## src/rtl/pwm_bank.sv

```systemverilog
// pwm_bank: multi-channel PWM generator sharing one prescaler and one counter.
//
// Ports:
//   clk           sole clock, all state changes on its rising edge
//   rst           synchronous active-high reset
//   enable        1 = run; 0 = hold counter at zero, outputs low, reload settings
//   mode          0 = edge-aligned, 1 = center-aligned (latched at period boundary)
//   prescale      counter advances every prescale+1 clocks
//   period        counter top value (latched at period boundary)
//   wr_en         duty write strobe
//   wr_chan       channel index for the write (out-of-range indices are ignored)
//   wr_duty       duty value to write into the channel's shadow register
//   pwm_out       registered PWM outputs, one per channel
//   period_start  one-clock pulse in the clock where the counter sits at zero
//                 after a period boundary
module pwm_bank #(
  parameter int CHANNELS = 3,
  parameter int WIDTH    = 8,
  parameter int PRE_W    = 8,
  localparam int CW      = (CHANNELS > 1) ? $clog2(CHANNELS) : 1
) (
  input  logic                clk,
  input  logic                rst,
  input  logic                enable,
  input  logic                mode,
  input  logic [PRE_W-1:0]    prescale,
  input  logic [WIDTH-1:0]    period,
  input  logic                wr_en,
  input  logic [CW-1:0]       wr_chan,
  input  logic [WIDTH-1:0]    wr_duty,
  output logic [CHANNELS-1:0] pwm_out,
  output logic                period_start
);

  localparam logic [CW:0]      CH_LIM = (CW + 1)'(CHANNELS);
  localparam logic [WIDTH-1:0] ONE    = WIDTH'(1);

  logic [PRE_W-1:0]    pre_cnt_reg;
  logic [PRE_W-1:0]    pre_cnt_next;
  logic [WIDTH-1:0]    cnt_reg;
  logic [WIDTH-1:0]    cnt_next;
  logic                dir_reg;       // 0 = counting up, 1 = counting down
  logic                dir_next;
  logic [WIDTH-1:0]    period_act_reg;
  logic                mode_act_reg;
  logic [WIDTH-1:0]    shadow_reg [CHANNELS];
  logic [WIDTH-1:0]    active_reg [CHANNELS];
  logic [CHANNELS-1:0] pwm_reg;
  logic [CHANNELS-1:0] pwm_next;
  logic                period_start_reg;
  logic                tick;
  logic                boundary;
  logic                going_down;
  logic                wr_ok;

  assign pwm_out      = pwm_reg;
  assign period_start = period_start_reg;
  assign wr_ok        = wr_en && ({1'b0, wr_chan} < CH_LIM);

  // '>=' rather than '==' so a prescale lowered below the running count
  // still produces a tick instead of wrapping through the full range.
  assign tick         = (pre_cnt_reg >= prescale);
  assign pre_cnt_next = tick ? '0 : pre_cnt_reg + 1'b1;

  // Center mode turns around at the top in the same tick that reaches it;
  // the '>=' also pulls a stale count back inside the period.
  assign going_down   = dir_reg || (cnt_reg >= period_act_reg);

  always_comb begin
    cnt_next = cnt_reg;
    dir_next = dir_reg;
    boundary = 1'b0;
    if (tick) begin
      if (period_act_reg == '0) begin
        cnt_next = '0;
        dir_next = 1'b0;
        boundary = 1'b1;
      end else if (!mode_act_reg) begin
        if (cnt_reg >= period_act_reg) begin
          cnt_next = '0;
          boundary = 1'b1;
        end else begin
          cnt_next = cnt_reg + ONE;
        end
      end else if (going_down) begin
        // Reaching zero on the way down ends the period; the counter then
        // heads straight back up without dwelling at zero.
        if (cnt_reg <= ONE) begin
          cnt_next = '0;
          dir_next = 1'b0;
          boundary = 1'b1;
        end else begin
          cnt_next = cnt_reg - ONE;
          dir_next = 1'b1;
        end
      end else begin
        cnt_next = cnt_reg + ONE;
      end
    end
  end

  // Per-channel compare against the counter value before this edge.
  generate
    for (genvar gi = 0; gi < CHANNELS; gi++) begin : g_cmp
      assign pwm_next[gi] = (cnt_reg < active_reg[gi]);
    end
  endgenerate

  always_ff @(posedge clk) begin
    if (rst) begin
      pre_cnt_reg      <= '0;
      cnt_reg          <= '0;
      dir_reg          <= 1'b0;
      period_act_reg   <= '0;
      mode_act_reg     <= 1'b0;
      pwm_reg          <= '0;
      period_start_reg <= 1'b0;
      for (int i = 0; i < CHANNELS; i++) begin
        shadow_reg[i] <= '0;
        active_reg[i] <= '0;
      end
    end else begin
      // Shadow writes are accepted whether or not the bank is running.
      // Active registers below sample the pre-write shadow contents.
      if (wr_ok) begin
        shadow_reg[wr_chan] <= wr_duty;
      end

      if (!enable) begin
        pre_cnt_reg      <= '0;
        cnt_reg          <= '0;
        dir_reg          <= 1'b0;
        pwm_reg          <= '0;
        period_start_reg <= 1'b0;
        period_act_reg   <= period;
        mode_act_reg     <= mode;
        for (int i = 0; i < CHANNELS; i++) begin
          active_reg[i] <= shadow_reg[i];
        end
      end else begin
        pre_cnt_reg      <= pre_cnt_next;
        cnt_reg          <= cnt_next;
        dir_reg          <= dir_next;
        pwm_reg          <= pwm_next;
        period_start_reg <= boundary;
        if (boundary) begin
          period_act_reg <= period;
          mode_act_reg   <= mode;
          for (int i = 0; i < CHANNELS; i++) begin
            active_reg[i] <= shadow_reg[i];
          end
        end
      end
    end
  end

endmodule

```

## config.mk

```make
export PLATFORM = asap7
export DESIGN_NAME = pwm_bank
export DESIGN_NICKNAME = d
export VERILOG_FILES = /design/src/rtl/pwm_bank.sv
export SDC_FILE = /design/constraint.sdc
export NUM_CORES = 1
export LEC_CHECK = 0
export BUFFER_PORTS_ARGS = -buffer_cell BUFx4_ASAP7_75t_R
export CAP_MARGIN = 20
export CORE_ASPECT_RATIO = 1.75
export CORE_UTILIZATION = 44
export CORNER = TC
export CTS_BUF_LIST = BUFx16f_ASAP7_75t_R
export DETAILED_ROUTE_END_ITERATION = 12
export GPL_TIMING_DRIVEN = 0
export PLACE_DENSITY = 0.69
export RECOVER_POWER = 50
export SYNTH_ARGS = -nofsm -noshare
export SYNTH_HDL_FRONTEND = slang
export SYNTH_SLANG_ARGS = --single-unit
export TNS_END_PERCENT = 1
```

## constraint.sdc

```tcl
# times in ps, capacitances in fF
create_clock -name clk -period 405 [get_ports clk]
set_input_delay 81 -clock clk [delete_from_list [all_inputs] [get_ports clk]]
set_output_delay 81 -clock clk [all_outputs]
set_load 2 [all_outputs]
```

# Word-level counts from Yosys, hierarchy flattened
# Memory sizes are Yosys's and may differ from the RTL's.
# Index checks and enable logic that the tools add are counted.
# word_totals
wordCells	76
ramBits	48
n_memories	2
output_inout_bits	4
in_bits	31
ff_bits	30
# mem_list
name	depth	word_bits	rd	rd_clocked_by_memory_dff	write_ports	line_no	rtl
active_reg	3	8	3	0	3	47	logic [WIDTH-1:0] active_reg [CHANNELS];
shadow_reg	3	8	3	0	3	46	logic [WIDTH-1:0] shadow_reg [CHANNELS];
# op_classes
magnitude_cmp	7
n_eq_ne	1
n_reduce_logical	9
addsub	3
n_mux	40
bitwise_logic	7
# op_table
op	n
8-bit 2-to-1 mux	14
1-bit 2-to-1 mux	25
8-bit < comparator	3
8-bit by 1-bit adder with 8-bit output (second input constant)	2
8-bit greater-or-equal comparator	2
8-bit by 1-bit less-or-equal comparator with 1-bit output (second input constant)	1
8-bit zero test	1
8-bit OR reduction	1
8-bit by 1-bit subtractor with 8-bit output (second input constant)	1
1-bit OR	6
2-bit nonzero test	2
3-bit AND reduction	1
3-bit OR reduction	1
2-bit < comparator (second input constant)	1
2-bit 2-to-1 mux	1
2-bit by 1-bit != test with 1-bit output (second input constant)	1
2-bit OR reduction	1
1-bit logical AND	1
1-bit logical OR	1
1-bit NOT	1

# Longest topological paths before layout
# depth
word_depth	11
ltp_mapped	11
mapped_depth_nobuf	8

# Least setup slack after synthesis
# OpenSTA, ideal clock, no wires.
# synth_timing
path_type	reg-to-reg
start	reg cnt_reg[4]
end	reg cnt_reg[0]
setup_time_ps	21.6
t_arrival_ps	345.4
stages_incl_launch_ff	11
n_path_buf	2
period_less_slack_ps	367.0
setup_slack_ps	38.0
t_required_ps	383.4
path_cell_list	DFFHQNx1 -> INVx1 -> AO22x1 -> AO32x1 -> OR2x2 -> AOI21x1 -> OA21x2 -> BUFx6f -> OAI21x1 -> BUFx6f -> NOR3x1
# synth_via
elab_chain_cells	5
word_cells_on_any_way	8
cone_classes	2 x order compare; 5 x mux; 1 x reduce/logical
# synth_rtl
item	line_no	rtl
start, declared	40	logic [WIDTH-1:0] cnt_reg;
start signal, assigned	142	cnt_reg <= cnt_next;
8-bit by 1-bit less-or-equal comparator with 1-bit output / 8-bit greater-or-equal comparator (equally long branches)	88, 67, 79	
8-bit 2-to-1 mux / 1-bit logical OR (equally long branches)	88, 67	
8-bit 2-to-1 mux	85	end else if (going_down) begin
8-bit 2-to-1 mux (*)	78	end else if (!mode_act_reg) begin
8-bit 2-to-1 mux (*)	74	if (period_act_reg == '0) begin
# Mark *: on every way between the ends. The rest lies on a longest branch, timed or not.
# A chain may end at the register's enable or synchronous reset.

# Worst setup path after layout
# layout_timing
start	reg cnt_reg[1]
end	reg period_act_reg[5]
# layout_via
elab_chain_cells	7
word_cells_on_any_way	10
cone_classes	2 x order compare; 1 x eq/ne; 6 x mux; 1 x reduce/logical
# layout_rtl
item	line_no	rtl
8-bit by 1-bit less-or-equal comparator with 1-bit output / 8-bit greater-or-equal comparator (equally long branches)	88, 67, 79	
1-bit 2-to-1 mux / 1-bit logical OR (equally long branches)	88, 67	
1-bit 2-to-1 mux	85	
1-bit 2-to-1 mux (*)	78	
1-bit 2-to-1 mux (*)	74	
1-bit 2-to-1 mux (*)	73	if (tick) begin
2-bit by 1-bit != test with 1-bit output (no source line) (*)	n/a	
end signal, assigned	135	period_act_reg <= period;
end signal, assigned	147	period_act_reg <= period;
end, declared	44	logic [WIDTH-1:0] period_act_reg;
# Marks and branches as above.

==> flow_summary.yaml <==
die:
  num_rows: 58
  die-area_um2: 196
  initial_utilization_pct: 44.5
  io_pins: 35
  fp.dieW_um: 11.0
  core_um2: 140
  die_h_um: 17.8
critical_path:
  worstSetupEndpoint: "period_act_reg[5]"
  critPathKind: "reg -> reg"
  r2r.worst_path.cells: 10
  rr_startpoint: "cnt_reg[1]"
  rr_endpoint: "period_act_reg[5]"
  arrival_ps: 424
  crit_start: "cnt_reg[1]"
  cp_data_required_time_ps: 443
  start_kind: "flop"
  reg2reg_setup_slack_ps: 19
  crit_fanout: 10
  crit_path_end_kind: "flop"
logic_synthesis:
  yosysWarnings: 1
  synth_ff_type: "DFFHQNx1"
  synth-async-reset-ratio_pct: 0
  synthCells: 447
  synth_fp_nets: 478
  ys_ff_latch: 78
  synth_seq_area_share_pct: 36.4
  synth.largest_area_cell: "DFFHQNx1"
  synth.cell_area_um2: 62.5
  synth.top_cell.area_share_pct: 36.4
  syn_avg_cell_area_um2: 0.140
  synth_area_leaders: "DFFHQNx1 36%, AOI211x1 9.8%, OA211x2 8.2%"
  ys_types: 34
sta:
  drv_slew: 0
  fmax_mhz: 2590
  period_needed_ps: 386
  fin_tns_setup_ps: 0
  grt_setup_unrepaired: "no"
  skew_ps: 4.21
  finalHoldViolCount: 0
  holdWs_ps: 58.4
  min_period_over_period_pct: 95.4
  setup_viol: 0
  tightestPinTransition_ps: 80.9
  relSlewSlack_pct: 74.7
layout:
  final_nets: 523
  areaGrowthSynthToFinish_pct: 17.5
  fin_area_um2: 73.5
  antenna_cells_inserted: 0
  drive_above_1_share_pct: 46.5
global_routing:
  grt_use_total_pct: 8.03
  grt-ovfl-total: 0
  grt_first_pass_wirelength_um: 2000
  grt_pass1_vias: 4242
  grt_max_degree: 15
routing:
  wirelength_um: 1250
  drt.antenna.violating_nets: 0
  viasPerCell: 6.99
  routed-via-count: 4283
  drc: 0
  first_pass_iters: 4
  wl_per_cell_um: 2.04
  drtIter0Drc: 71
clocking:
  ctsHoldBuffers: 0
  path_clk_slew_ps: 12
  clock_sink_count: 78
  cts_tree: "done"
  numCtsBuffers: 9
  cts_buffer_depth: 2
  insertion_delay_ps: 48
  htreeDepth: 3
  root_buffer: "BUFx16f"
pwr:
  power_leakage_uw: 0.0655
  irDropWorstVdd_v: 0.00341
  pwr_density_cell_nw_per_um2: 8680
job:
  drv_cap: 0
place:
  hpwlAfterDp_um: 985
  globalplace.congestion: 0.593
  place_area_um2: 69.3
  io_buffers: 33
run_status:
  status: "finished clean"
worst_hold_path:
  hold_class: "reg -> reg"
## kinds of logic after synthesis
group / share of synthesized area (%)
buffers and inverters: 7.81
AND/OR/NAND/NOR: 13.2
flip-flops: 36.4
XOR/XNOR: 1.82
AO/OA/AOI/OAI: 37.0
adder cells (fa/ha/maj): 3.78
## placed cells by master, fill, tap and decap left out, types with 2 or more instances in the layout
master    instances
INVx1            30
OA221x2           2
BUFx6f            7
INVx2             6
DFFHQNx1         77
OR3x1            10
OA22x2            3
AO32x1            5
BUFx16f          11
NAND2x1          15
AO221x1           3
AOI211x1         35
OAI21x1          31
OA21x2           35
OA211x2          44
BUFx4            33
XNOR2x2           3
AND4x1            8
NOR2x1            5
AO22x1            4
MAJx2            18
BUFx2            30
XOR2x2            3
AOI21x1           4
INVx3             2
AND3x1           19
OR2x2            15
AND2x2           12
AO21x1           10
OR4x1             6
## final cells by class
class | count | area, µm²
clock inverters | 5 | 0.627
multi-input cells | 297 | 34.9
inverters | 35 | 1.62
flip-flops and latches | 78 | 22.8
repair buffers | 34 | 3.46
clock buffers | 11 | 3.53
fillers | 729 | 66.9
well taps | 116 | 3.38
plain buffers | 37 | 3.21
## routing by layer
| metal | GRT usage, % | vias to the layer above | share of wire (%) | wire [µm] |
|---|---|---|---|---|
| M6 | 0 | 0 | 0 | 0 |
| M7 | 0 | - | 0 | 0 |
| M2 | 13.7 | 2365 | 32 | 407 |
| M5 | 3.32 | 0 | 4.4 | 55 |
| M1 | - | 1731 | - | - |
| M4 | 1.95 | 43 | 4.3 | 54 |
| M3 | 19.5 | 144 | 59 | 736 |
## timing repair
item                       in CTS  in global routing
setup buffers                   0                  1
setup endpoints to repair      30                 30
resized for setup               1                  1
hold endpoints to repair        0                  0
## stage by stage
| step | cells | setup WS (ps) | utilization [%] | total power [µW] |
|---|---|---|---|---|
| after floorplan | 447 | 38.0 | - | 326 |
| after global placement | 596 | -11.4 | 49.4 | 344 |
| after detailed placement | 596 | -9.76 | 49.4 | 345 |
| after CTS | 612 | 1.34 | 52.3 | 640 |
| after global routing | 613 | 6.36 | 52.3 | 651 |
| final | 613 | 18.6 | 52.3 | 638 |
## critical path, stage by stage (launching register included)
cell and delay, ps:
DFFHQNx1 70, INVx2 35, AOI211x1 35, OA21x2 31
MAJx2 28, OA211x2 31, OA21x2 20, BUFx6f 21
OAI21x1 41, BUFx6f 37, AOI211x1 21
## worst min-delay path by stage
stage	start	end	slack, ps	cells past startpoint
finish	shadow_reg[1][2]	active_reg[0][10]	58	1
global route	shadow_reg[2][2]	active_reg[0][18]	60	1
CTS	shadow_reg[2][2]	active_reg[0][18]	59	1
detailed placement	shadow_reg[1][3]	active_reg[0][11]	61	1
global placement	shadow_reg[2][2]	active_reg[0][18]	61	1
floorplan	shadow_reg[2][0]	active_reg[0][16]	60	1
## where the power goes
| group | total, µW | switching, µW | internal [µW] | leakage [µW] |
|---|---|---|---|---|
| Sequential | 253 | 8.92 | 244 | 0.0175 |
| Combinational | 87.0 | 40.8 | 46.2 | 0.0419 |
| Clock | 298 | 107 | 192 | 0.00610 |
## synth_stat cells, types with 4 or more instances
cell,instances
AOI211x1,35
INVx2,5
NAND2x1,15
AND2x2,12
AND4x1,8
AOI21x1,4
BUFx2,29
OR2x2,15
INVx1,30
DFFHQNx1,78
AND3x1,19
AO22x1,4
AO32x1,5
OAI21x1,31
OA21x2,35
OA211x2,44
OR3x1,10
MAJx2,18
OR4x1,6
BUFx6f,8
NOR2x1,5
AO21x1,10
Power figures use the tool's default switching activity.
